`config.mk`:
```
export PLATFORM = asap7
export DESIGN_NAME = uart_rx_fifo
export DESIGN_NICKNAME = d
export VERILOG_FILES = /design/src/rtl/uart_rx_fifo.sv
export SDC_FILE = /design/constraint.sdc
export NUM_CORES = 1
export LEC_CHECK = 0
export BUFFER_PORTS_ARGS = -buffer_cell BUFx2_ASAP7_75t_R
export CAP_MARGIN = 15
export CORE_MARGIN = 1
export CORE_UTILIZATION = 35
export CORNER = TC
export DETAILED_ROUTE_END_ITERATION = 12
export MAX_ROUTING_LAYER = M5
export SYNTH_ARGS = -nofsm -noshare
export SYNTH_HDL_FRONTEND = slang
export SYNTH_SLANG_ARGS = --single-unit
```
`constraint.sdc`:
```
# times in ps, capacitances in fF
create_clock -name clk -period 580 [get_ports clk]
set_input_delay 145 -clock clk [delete_from_list [all_inputs] [get_ports clk]]
set_output_delay 145 -clock clk [all_outputs]
set_load 3 [all_outputs]
```
`src/rtl/uart_rx_fifo.sv`:
```
// UART receive buffer: strobes each waiting byte out of the receiver, stores it with its error
// flag in a first-word-fall-through FIFO, and flags an idle timeout while data sits unread.
module uart_rx_fifo #(
  parameter int unsigned DEPTH   = 16,
  parameter int unsigned AW      = 4,
  parameter int unsigned TIMEOUT = 1024
) (
  input  logic          clk,
  input  logic          rst,
  input  logic [7:0]    uart_data,
  input  logic          uart_rdc,
  input  logic          uart_error,
  output logic          uart_ce,
  output logic          uart_rd,
  output logic [7:0]    out_data,
  output logic          out_err,
  output logic          out_valid,
  input  logic          out_ready,
  output logic [AW:0]   fifo_count,
  output logic          fifo_full,
  output logic          fifo_empty,
  output logic          rx_idle
);

  localparam int unsigned TW = $clog2(TIMEOUT + 1);

  typedef enum logic [1:0] {StIdle, StRd, StCap, StWait} state_e;

  state_e          state_q, state_d;
  logic            rd_q, rd_d;
  logic [8:0]      mem_q [DEPTH];
  logic [AW-1:0]   wptr_q, wptr_d, rptr_q, rptr_d;
  logic [AW:0]     count_q, count_d;
  logic [TW-1:0]   tmo_q, tmo_d;
  logic            idle_q, idle_d;
  logic            push, pop, full, empty;

  assign full  = (count_q == (AW+1)'(DEPTH));
  assign empty = (count_q == '0);
  assign push  = (state_q == StCap);
  assign pop   = ~empty & out_ready;

  always_comb begin
    state_d = state_q;
    unique case (state_q)
      StIdle:  if (uart_rdc && !full) state_d = StRd;
      StRd:    state_d = StCap;
      StCap:   state_d = uart_rdc ? StWait : StIdle;
      StWait:  if (!uart_rdc) state_d = StIdle;
      default: state_d = StIdle;
    endcase
    // Strobe is registered so it is high exactly during the RD state.
    rd_d = (state_d == StRd);
  end

  always_comb begin
    wptr_d  = wptr_q;
    rptr_d  = rptr_q;
    count_d = count_q;
    if (push) wptr_d = wptr_q + 1'b1;
    if (pop)  rptr_d = rptr_q + 1'b1;
    case ({push, pop})
      2'b10:   count_d = count_q + 1'b1;
      2'b01:   count_d = count_q - 1'b1;
      default: count_d = count_q;
    endcase
  end

  // Timeout counts only while data is buffered and no new byte arrives; saturates at TIMEOUT.
  always_comb begin
    tmo_d = tmo_q;
    if (push || count_d == '0) begin
      tmo_d = '0;
    end else if (tmo_q != TW'(TIMEOUT)) begin
      tmo_d = tmo_q + 1'b1;
    end
    idle_d = (tmo_d == TW'(TIMEOUT));
  end

  always_ff @(posedge clk or negedge rst) begin
    if (!rst) begin
      state_q <= StIdle;
      rd_q    <= 1'b0;
      wptr_q  <= '0;
      rptr_q  <= '0;
      count_q <= '0;
      tmo_q   <= '0;
      idle_q  <= 1'b0;
    end else begin
      state_q <= state_d;
      rd_q    <= rd_d;
      wptr_q  <= wptr_d;
      rptr_q  <= rptr_d;
      count_q <= count_d;
      tmo_q   <= tmo_d;
      idle_q  <= idle_d;
    end
  end

  always_ff @(posedge clk) begin
    if (push) mem_q[wptr_q] <= {uart_error, uart_data};
  end

  assign uart_ce    = rd_q;
  assign uart_rd    = rd_q;
  assign out_valid  = ~empty;
  assign out_data   = empty ? 8'h00 : mem_q[rptr_q][7:0];
  assign out_err    = empty ? 1'b0  : mem_q[rptr_q][8];
  assign fifo_count = count_q;
  assign fifo_full  = full;
  assign fifo_empty = empty;
  assign rx_idle    = idle_q;

endmodule

```
# Yosys cells after proc, flatten, opt, wreduce, memory -nomap -nowiden
# Memory sizes are Yosys's and may differ from the RTL's.
# Index checks and enable logic that the tools add are counted.
dict set report word_totals {
  reg_bits 28
  ram_bits 144
  inputBits 13
  output_inout_bits 20
  word_cells 41
  n_memories 1
}
dict set report op_classes {
  add_sub_neg 5
  n_eq_ne 9
  muxes 11
  bitwise_logic 2
  n_reduce_logical 6
}
# memory words width read_ports rd_clocked_by_memory_dff wr line
set memory_table {}
lappend memory_table {mem_q 16 9 1 0 1 31} ;# logic [8:0] mem_q [DEPTH];
# operator n
set ops {}
lappend ops {{$mux W11} 2}
lappend ops {{$add A11 B1 Y11 const B} 1}
lappend ops {{$eq A11 B11 Y1 const B} 1}
lappend ops {{$ne A11 B11 Y1 const B} 1}
lappend ops {{$logic_not A5 Y1} 2}
lappend ops {{$pmux W5 S2} 1}
lappend ops {{$add A4 B1 Y4 const B} 2}
lappend ops {{$mux W8} 1}
lappend ops {{$pmux W2 S4} 1}
lappend ops {{$eq A2 B1 Y1 const B} 3}
lappend ops {{$eq A2 B2 Y1 const B} 3}
lappend ops {{$mux W2} 3}
lappend ops {{$add A5 B1 Y5 const B} 1}
lappend ops {{$eq A5 B5 Y1 const B} 1}
lappend ops {{$sub A5 B1 Y5 const B} 1}
lappend ops {{$mux W1} 3}
lappend ops {{$logic_not A2 Y1} 1}
lappend ops {{$and A1 B1 Y1} 1}
lappend ops {{$logic_and A1 B1 Y1} 1}
lappend ops {{$logic_not A1 Y1} 1}
lappend ops {{$logic_or A1 B1 Y1} 1}
lappend ops {{$not A1 Y1} 1}

# Longest topological paths before layout
# Gate-level depths: netlist (run 1).
dict set report depth {
  ltp_word 9
  mapped_depth 12
  depth_no_buf 10
}

# Least setup slack after synthesis (run 1)
# Ideal clock, no wire load.
dict set report synth_timing {
  path_kind {in2reg}
  start {in out_ready}
  end {reg tmo_q[1]}
  setup_time_ps 8.5
  arrival_time_ps 481.8
  required_time_ps 571.5
  slack_ps 89.7
  path_stages 10
  path_buffers 1
  cell_sequence {INVx1 -> AOI211x1 -> FAx1 -> INVx1 -> FAx1 -> AND3x1 -> OAI21x1 -> AO221x1 -> BUFx6f -> OA211x2}
}
dict set report synth_via {
  elab_chain_cells 6
  elab_cells_between_ends 7
  cone_classes {eq/ne: 2; mux: 2; bitwise: 1; reduce/logical: 2}
}
# item line
set synth_rtl {}
lappend synth_rtl {{from (decl)} 18} ;# input logic out_ready,
lappend synth_rtl {{$and A1 B1 Y1 *} 41} ;# assign pop = ~empty & out_ready;
lappend synth_rtl {{$eq A2 B1 Y1 / $eq A2 B2 Y1 (equally long branches)} 62} ;# case ({push, pop})
lappend synth_rtl {{$pmux W5 S2 *} 62}
lappend synth_rtl {{$logic_not A5 Y1 *} 72} ;# if (push || count_d == '0) begin
lappend synth_rtl {{$logic_or A1 B1 Y1 *} 72}
lappend synth_rtl {{$mux W11 *} 72}
lappend synth_rtl {{via tmo_d[1]} 34} ;# logic [TW-1:0] tmo_q, tmo_d;
lappend synth_rtl {{to (signal assigned)} 95} ;# tmo_q <= tmo_d;
lappend synth_rtl {{to (decl)} 34}
# Mark *: on every way through the listed nets, which the timed path passes. The rest lies on a longest branch.
# A chain may end at the register's enable or synchronous reset.

# Worst setup path after layout (run 1)
dict set report layout_timing {
  start {reg rptr_q[0]}
  end {out out_data[0]}
}
dict set report layout_via {
  elab_chain_cells 2
}
# item line
set layout_rtl {}
lappend layout_rtl {{from (decl)} 32} ;# logic [AW-1:0] wptr_q, wptr_d, rptr_q, rptr_d;
lappend layout_rtl {{from (signal assigned)} 93} ;# rptr_q <= rptr_d;
lappend layout_rtl {{$mem_v2 Z16 W9} --}
lappend layout_rtl {{$mux W8} 107} ;# assign out_data = empty ? 8'h00 : mem_q[rptr_q][7:0];
lappend layout_rtl {{to (decl)} 15} ;# output logic [7:0] out_data,
# Every way passes these cells.

==> run metrics, run 1 <==
Pre-antenna DRT Iters=4; GRT Util Overall=8.799%; total gr overflow=0; top-count cell post-synth=NAND2x1; clock sink total=172; Design Area, Final=132.0 um^2; Synth Flop Type=DFFHQNx1; post-synth cell types=33; Final GP Congestion=0.5801; worst path arrival time=474 ps; clock root buffer=BUFx4; setup_tns=-258.3 ps; max_cap viols=0; Die Span Y=20.79 um; CP required=435 ps; via count=7,983; cell area after synthesis=123.6 um^2; Synth Warn #=1; RSZ-0062 raised after global routing=no; post-synthesis cell count=964; Critical Path, Cell by Cell=BUFx10 > OA211x2 > OR3x1 > AND3x1 > OA21x2 > BUFx2; # DRC=0; share of layout cells above drive strength 1=31.02%; number of synthesized register bits=172; Least-Margin Pin Slew=293.0 ps; final worst setup slack=-38.96 ps; DP HPWL=1472 um; fin nets=982; Slew headroom=8.452%; pwr dens=15,120 nW/um^2; Worst VDD drop=0.004740 V; main area contributors after synthesis=DFFHQNx1, NAND2x1, OA21x2; Vias/cell=7.140; CP max FO=112; top post-synthesis cells by count=NAND2x1, DFFHQNx1, OA21x2; clock transition at the registers of the reported paths=19 ps; FFs w/ async S/R, synth=16.28%; Pins Over Slew Limit=0; # hold bufs at CTS=0; final hold vios=0; Setup Fix Bufs, Post-CTS=0; Final Setup Violations=9; Leak=0.1025 uW; wl on M2=1076 um; Critical Path Start Type=register; Post-DRT Antenna Nets=0; M3 wire len=1129 um; Period Utilization, post-route=106.7%; DIE AREA=432.3 um^2; clock buffer depth=2; Mapped Avg Cell Area=0.1282 um^2; P&R area growth vs syn=6.759%; Setup CP Type=register to primary output; Port-buffer cells=32; post-route minimum period=619.0 ps; M4 WL=125 um; Slowest-stage cell, CP=OA211x2; crit-path max cell delay=83 ps; I/O pin cnt=33; hold_ws=65.48 ps; dpl ws=35.50 ps; sequential area share after synthesis=42.56%; CTS tree=done; Worst Hold Class=register to register; status=finished, violations left; number of diodes=0; kind of end point of the critical path=primary output; worst-skew pair later-pin latency=88 ps; number of global-route vias before repair=7,114; area leader, netlist=DFFHQNx1; # resized after CTS=0; failing checks=negative setup slack; CTS buffer count=17; Final Util=37.80%; core area=349.1 um^2; Initial Utilization=35.41%; Die X-Extent=20.79 um; row count=69; post-synth top area share=33.97%; first-pass GRT wire length=3678 um; f_max=1616 MHz; largest net degree at the start of global routing=113; Max H-tree Level=4; Routed WL=2366 um; dpl cell area=125.7 um^2; initial DRC count=146; Setup Skew=7.030 ps; WL/cell=2.116 um
==> flip-flops by register name, summed over array words and instances, names as in the netlist <==
signal and flops:
fifo_count 5, mem_q 144, rptr_q 4, rx_idle 1, state_q 2, tmo_q 11, uart_ce 1, wptr_q 4
==> kinds of logic (layout without fill, tap and decap cells) <==
group,count (synthesis),count (layout),synth area share [%]
compound gates,258,258,22.27
xor+xnor,14,14,1.816
fa+ha+maj,2,2,0.3303
buf+inv,178,167,8.316
flops,172,172,42.56
other cells,1,28,0.03539
simple gates,339,339,24.68
==> routing by layer <==
metal | global-route usage, % | part of all wire (%) | vias up
M2 | 16.72 | 45 | 4536
M5 | 1.345 | 1.5 | 0
M1 | - | - | 3177
M7 | - | 0 | -
M4 | 1.669 | 5.3 | 30
M6 | - | 0 | 0
M3 | 13.17 | 48 | 240
==> cell type report <==
cell class	count	area [um^2]
Inverter	98	4.287
Timing Repair Buffer	37	2.887
Tie cell	28	1.225
Clock buffer	25	5.118
Sequential cell	172	52.60
Fill cell	1724	217.1
Tap cell	138	4.024
Multi-Input combinational cell	613	60.68
Clock inverter	7	1.137
==> report_power, final <==
| group | switching (uW) | internal [uW] |
|---|---|---|
| registers | 134 | 627 |
| clock network | 141 | 189 |
| logic | 411 | 493 |
==> cells in the final DEF, fill, tap and decap left out, types with 2 or more instances in the layout <==
| master | n |
|---|---|
| AND4x1 | 6 |
| BUFx24 | 2 |
| OR5x1 | 5 |
| TIEHIx1 | 28 |
| FAx1 | 2 |
| AO21x1 | 41 |
| INVx5 | 3 |
| BUFx10 | 19 |
| DFFHQNx1 | 144 |
| CKINVDCx5p33 | 2 |
| BUFx2 | 32 |
| BUFx3 | 4 |
| AND3x1 | 26 |
| XNOR2x2 | 10 |
| OAI21x1 | 4 |
| NOR3x1 | 2 |
| OA31x2 | 2 |
| OA211x2 | 82 |
| NAND2x1 | 184 |
| BUFx4f | 4 |
| OR2x2 | 5 |
| AND2x2 | 8 |
| DFFASRHQNx1 | 28 |
| AOI21x1 | 2 |
| AND5x1 | 3 |
| OA21x2 | 122 |
| AO32x1 | 2 |
| XOR2x2 | 4 |
| OR3x1 | 46 |
| INVx1 | 98 |
| NOR2x1 | 45 |
| OR4x1 | 7 |
==> metrics by stage <==
stage                     cells  total power, uW
after floorplan             991             1574
after global placement     1086             1668
after detailed placement   1086             1672
after CTS                  1118             1998
after global routing       1118             2066
final                      1118             1996
==> final timing paths <==
check / from / to / slack [ps] / cells after the start
min in group asynchronous: rst / uart_ce$_DFF_PN0_ / 78 / 1
setup / recovery: rptr_q[0]$_DFFE_PN0P_ / out_data[0] / -39 / 6
max in group asynchronous: rst / rptr_q[2]$_DFFE_PN0P_ / 466 / 1
hold / removal: mem_q[1][4]$_DFFE_PP_ / mem_q[1][4]$_DFFE_PP_ / 65 / 2
setup reg to reg: state_q[1]$_DFF_PN0_ / tmo_q[1]$_DFF_PN0_ / 75 / 9
hold reg to reg: mem_q[1][4]$_DFFE_PP_ / mem_q[1][4]$_DFFE_PP_ / 65 / 2
==> worst max-delay path, delay by kind of cell, from the launching register on <==
| family | cells | cell delay [ps] |
|---|---|---|
| buf+inv | 2 | 66 |
| simple gates | 2 | 58 |
| flops | 1 | 66 |
| compound gates | 2 | 109 |
(Power assumes the default switching activity.)
==> inputs of run 2 (changes only) <==
- CORE_UTILIZATION: 35 -> 62
- PLACE_DENSITY: not set -> 0.82
- clock period: 580 -> 590 ps (I/O delays scaled with it)
==> run 2 against run 1 <==
Against the previous run: the flow now finishes without violations; count of clock-buffer cells in the layout grew 2; global-route usage increased by 4.4 points; power fell by 0.93%; worst setup slack improved by 54 ps; first-iteration DRC count is 26% higher; sequential cell count unchanged; sequential share of layout area increased by 0.23 points; sequential power decreased by 0.9%; clock skew is 0.58 ps lower; final cell count is 3.0% lower; clock power is 1% higher; non-clock buffer count rose by 2.
==> run metrics, run 2 (same netlist as run 1, synthesis figures left out) <==
kind of end point of the critical path=primary output; via count=8,127 (+1.8%); clock sink total=172 (unchanged); Post-DRT Antenna Nets=0 (unchanged); final hold vios=0 (unchanged); number of diodes=0 (unchanged); post-route minimum period=575.3 ps; Period Utilization, post-route=97.51%; clock buffer depth=2 (unchanged); Pins Over Slew Limit=0 (unchanged); number of global-route vias before repair=7,051 (-0.89%); RSZ-0062 raised after global routing=no; DIE AREA=259.8 um^2 (-40%); CTS buffer count=17 (unchanged); worst-skew pair later-pin latency=87 ps (about the same); Leak=0.1037 uW (+1.1%); Pre-antenna DRT Iters=4 (unchanged); setup_tns=0 ps (+258.3 ps); CP required=443 ps (+8 ps); WL/cell=2.018 um (-4.6%); Slew headroom=28.55% (+20 points); first-pass GRT wire length=3421 um (-7.0%); CP max FO=36 (-68%); fin nets=984 (+0.20%); f_max=1738 MHz; Max H-tree Level=4 (unchanged); clock root buffer=BUFx4; Setup CP Type=register to primary output; Setup Skew=6.449 ps (-0.5811 ps); most frequent cells in the layout=NAND2x1, DFFHQNx1, OA21x2; CTS tree=done; total gr overflow=0 (unchanged); Initial Utilization=63.94% (+29 points); initial DRC count=184 (+26%); dpl cells=1,050 (-3.3%); worst path arrival time=428 ps (-46 ps); Routed WL=2188 um (-7.5%); hold_ws=65.61 ps (+0.1277 ps); Worst VDD drop=0.004166 V (-12%); Worst Hold Class=register to register; Die X-Extent=16.12 um (-22%); clock transition at the registers of the reported paths=17 ps (-2 ps); P&R area growth vs syn=6.145%; Final GP Congestion=0.6184 (+6.6%); status=finished, final reports clean; core area=193.3 um^2 (-45%); Least-Margin Pin Slew=228.7 ps (-64.30 ps); Die Span Y=16.12 um (-22%); Largest register FFs=144 (unchanged); Port-buffer cells=32 (unchanged); largest net degree at the start of global routing=101 (-11%); row count=51 (-26%); Critical Path Start Type=register; most common cell after layout, fill and taps aside=NAND2x1; I/O pin cnt=33 (unchanged); DP HPWL=1385 um (-5.9%); Final Setup Violations=0 (-9); GRT Util Overall=13.15% (+4.4 points); Final Instance Count excl. Fillers=1,084 (-3.0%); share of layout cells above drive strength 1=31.16% (+0.14 points); Vias/cell=7.497 (+5.0%); Most flops, register=mem_q; max_cap viols=0 (unchanged); pwr dens=15,070 nW/um^2 (-0.35%); # DRC=0 (unchanged)
[run 2: area by class of cell]
class | instances | area (um^2)
Inverter | 98 | 4.287
Tap cell | 102 | 2.974
Clock buffer | 27 | 5.686
Multi-Input combinational cell | 613 | 60.68
Fill cell | 1007 | 62.13
Tie cell | 28 | 1.225
Timing Repair Buffer | 39 | 3.353
Sequential cell | 172 | 52.60
Clock inverter | 5 | 0.3937
[run 2: through the flow]
stage	util (%)	area [um^2]	power, uW	setup WS, ps
final	67.87	131.2	1977	14.69
after global routing	67.87	131.2	2032	4.565
after CTS	67.78	131.0	1970	22.35
after detailed placement	64.63	125.0	1643	94.41
after global placement	64.63	125.0	1635	100.2
after floorplan	-	124.8	1547	97.20
[run 2: per-layer routing]
metal | up-vias | routed length (um) | part of all wire [%] | global-route usage (%)
M7 | - | 0 | 0 | -
M6 | 0 | 0 | 0 | -
M5 | 0 | 30 | 1.4 | 2.086
M4 | 36 | 173 | 7.9 | 1.935
M3 | 386 | 1116 | 51 | 21.02
M2 | 4524 | 869 | 40 | 23.99
M1 | 3181 | - | - | -
[run 2: final timing paths]
kind                                         start               endpoint  slack [ps]  cells after the start
max                          rptr_q[1]$_DFFE_PN0P_            out_data[6]          15                      6
max reg2reg                fifo_count[3]$_DFF_PN0_     tmo_q[1]$_DFF_PN0_         133                      9
min                          mem_q[1][3]$_DFFE_PP_  mem_q[1][3]$_DFFE_PP_          66                      2
min reg2reg                  mem_q[1][3]$_DFFE_PP_  mem_q[1][3]$_DFFE_PP_          66                      2
max in group asynchronous                      rst  wptr_q[3]$_DFFE_PN0P_         473                      1
min in group asynchronous                      rst     tmo_q[6]$_DFF_PN0_          80                      1
[run 2: worst max-delay path, cell delays in order (launching register included)]
cell and delay, ps:
DFFASRHQNx1 61, INVx1 86, OA211x2 87, OR3x1 31, AND3x1 24, OA21x2 26, BUFx2 23
[run 2: where the power goes]
| group | internal, uW | total (uW) | leakage (uW) | switching, uW |
|---|---|---|---|---|
| Clock | 204 | 334 | 0.00898 | 130 |
| Combinational | 488 | 889 | 0.0573 | 401 |
| Sequential | 617 | 754 | 0.0374 | 137 |
| Total | 1310 | 1980 | 0.104 | 668 |
[run 2: what timing repair did]
item,4_1_cts,5_1_grt
hold buffers,0,0
gates resized for setup,0,0
setup buffers,0,2
setup endpoints to repair,0,9
==> inputs of run 3 (changes only) <==
- CORE_ASPECT_RATIO: not set -> 1.4
==> run 3 against run 2 <==
Against the previous run: non-clock buffer count rose by 6; largest cell class unchanged; largest power group unchanged; final cell count grew 2.4%; hold slack worse by 0.081 ps; critical path type unchanged; wire length is 3.4% higher; sequential share of layout area fell by 0.30 points; maximum frequency about the same.
==> run metrics, run 3 (same netlist as run 1, synthesis figures left out) <==
CTS buffer count=17 (unchanged); largest net degree at the start of global routing=41 (-59%); WP buf/inv=2 (unchanged); # DRC=0 (unchanged); Critical Path, Cell by Cell=INVx1 > OA211x2 > OR3x1 > AND3x1 > OA21x2 > BUFx2; clock root buffer=BUFx4; Largest register FFs=144 (unchanged); Least-Margin Pin Slew=224.5 ps (-4.135 ps); total gr overflow=0 (unchanged); Post-DRT Antenna Nets=0 (unchanged); post-route minimum period=575.7 ps (+0.4136 ps); WL/cell=2.038 um (+0.96%); Setup Skew=6.770 ps (+0.3207 ps); Pre-antenna DRT Iters=4 (unchanged); kind of end point of the critical path=primary output; fin nets=990 (+0.61%); final hold vios=0 (unchanged); Setup CP Type=register to primary output; number of diodes=0 (unchanged); # hold bufs at CTS=0 (unchanged); DP HPWL=1496 um (+8.0%); pwr dens=14,920 nW/um^2 (-0.98%); DIE AREA=260.6 um^2 (+0.31%); Critical Path Start Type=register; row count=61 (+20%); Die X-Extent=13.93 um (-14%); Die Span Y=18.71 um (+16%); wl on M2=813 um (-6.4%); Worst Hold Class=register to register; Leak=0.1037 uW (about the same); CTS tree=done; status=finished, final reports clean; most frequent cells in the layout=NAND2x1, DFFHQNx1, OA21x2; Pins Over Slew Limit=0 (unchanged); final worst setup slack=14.27 ps (-0.4136 ps); Max H-tree Level=4 (unchanged); M3 wire len=1236 um (+11%); clock buffer depth=2 (unchanged); GRT Util Overall=14.27% (+1.1 points); crit-path max cell delay=87 ps (about the same); Most flops, register=mem_q; Final Util=67.56% (-0.30 points); I/O pin cnt=33 (unchanged); clock transition at the registers of the reported paths=17 ps (about the same); setup_tns=0 ps (unchanged); CP required=443 ps (about the same); Initial Utilization=63.17% (-0.76 points); Routed WL=2262 um (+3.4%); Slowest-stage cell, CP=OA211x2; Final Setup Violations=0 (unchanged); CP max FO=36 (unchanged); RSZ-0062 raised after global routing=no; initial DRC count=164 (-11%); hold_ws=65.53 ps (-0.08100 ps); Power, Total=1973 uW (-0.23%); dpl ws=90.31 ps (-4.102 ps); worst-skew pair later-pin latency=86 ps (about the same); max_cap viols=0 (unchanged); first-pass GRT wire length=3641 um (+6.4%); worst path arrival time=428 ps (about the same); Final GP Congestion=0.6265 (+1.3%); clock sink total=172 (unchanged); share of layout cells above drive strength 1=31.58% (+0.42 points); most common cell after layout, fill and taps aside=NAND2x1; Period Utilization, post-route=97.58% (about the same); Worst VDD drop=0.003688 V (-11%); Slew headroom=29.84% (+1.3 points); core area=195.7 um^2 (+1.2%); number of global-route vias before repair=7,483 (+6.1%); P&R area growth vs syn=6.948%; f_max=1737 MHz (about the same); via count=8,069 (-0.71%); M4 WL=170 um (-1.7%); Crit path max-delay family=compound AO/OA/AOI/OAI gates; Port-buffer cells=32 (unchanged); Vias/cell=7.269 (-3.0%)
[run 3: cell types whose count changed in the layout (fill, tap and decap cells not counted), moves of 2 or more]
cell and delta:
BUFx3 +4, INVx6 +3, BUFx24 -2, BUFx10 +2
[run 3: tightest hold or removal path, delay by kind of cell (launching register included)]
| kind | cells | cell delay [ps] |
|---|---|---|
| simple gates | 1 | 10 |
| compound gates | 1 | 16 |
| flops | 1 | 54 |
[run 3: cell type report]
| class | instances | area (um^2) |
|---|---|---|
| clock buffer | 24 | 5.088 |
| clock inverter | 8 | 0.9914 |
| fill | 1020 | 63.47 |
| inverter | 98 | 4.287 |
| multi-input combinational | 613 | 60.68 |
| sequential | 172 | 52.60 |
| tap | 122 | 3.558 |
| tie | 28 | 1.225 |
| timing repair buffer | 45 | 3.762 |
[run 3: path summary, 6_finish.rpt]
kind / from / to / slack, ps / cells after the start
max in group asynchronous: rst / rptr_q[1]$_DFFE_PN0P_ / 473 / 1
min: mem_q[13][2]$_DFFE_PP_ / mem_q[13][2]$_DFFE_PP_ / 66 / 2
max reg2reg: fifo_count[3]$_DFF_PN0_ / tmo_q[8]$_DFF_PN0_ / 128 / 9
max: rptr_q[1]$_DFFE_PN0P_ / out_data[5] / 14 / 6
min reg2reg: mem_q[13][2]$_DFFE_PP_ / mem_q[13][2]$_DFFE_PP_ / 66 / 2
min in group asynchronous: rst / tmo_q[6]$_DFF_PN0_ / 78 / 1
[run 3: report_power, final]
part           internal [uW]  switching [uW]  total (uW)
clock network            187             136         323
registers                617             135         752
logic                    490             408         898
total                   1290             679        1970
[run 3: per-stage QoR]
step,cells,instance area [um^2]
floorplan,991,124.8
global placement,1075,125.9
detailed placement,1075,125.9
CTS,1107,131.9
global route,1110,132.2
finish,1110,132.2
[run 3: routing by layer]
layer  share of wire [%]  GRT usage (%)
M5                   1.9          2.356
M2                    36          23.08
M6                     0              -
M4                   7.5          2.408
M7                     0              -
M3                    55          24.85
[run 3: timing repair]
| item | CTS | global route |
|---|---|---|
| endpoints found under the setup margin | 0 | 2 |
| resized for setup | 0 | 0 |
| setup buffers | 0 | 3 |
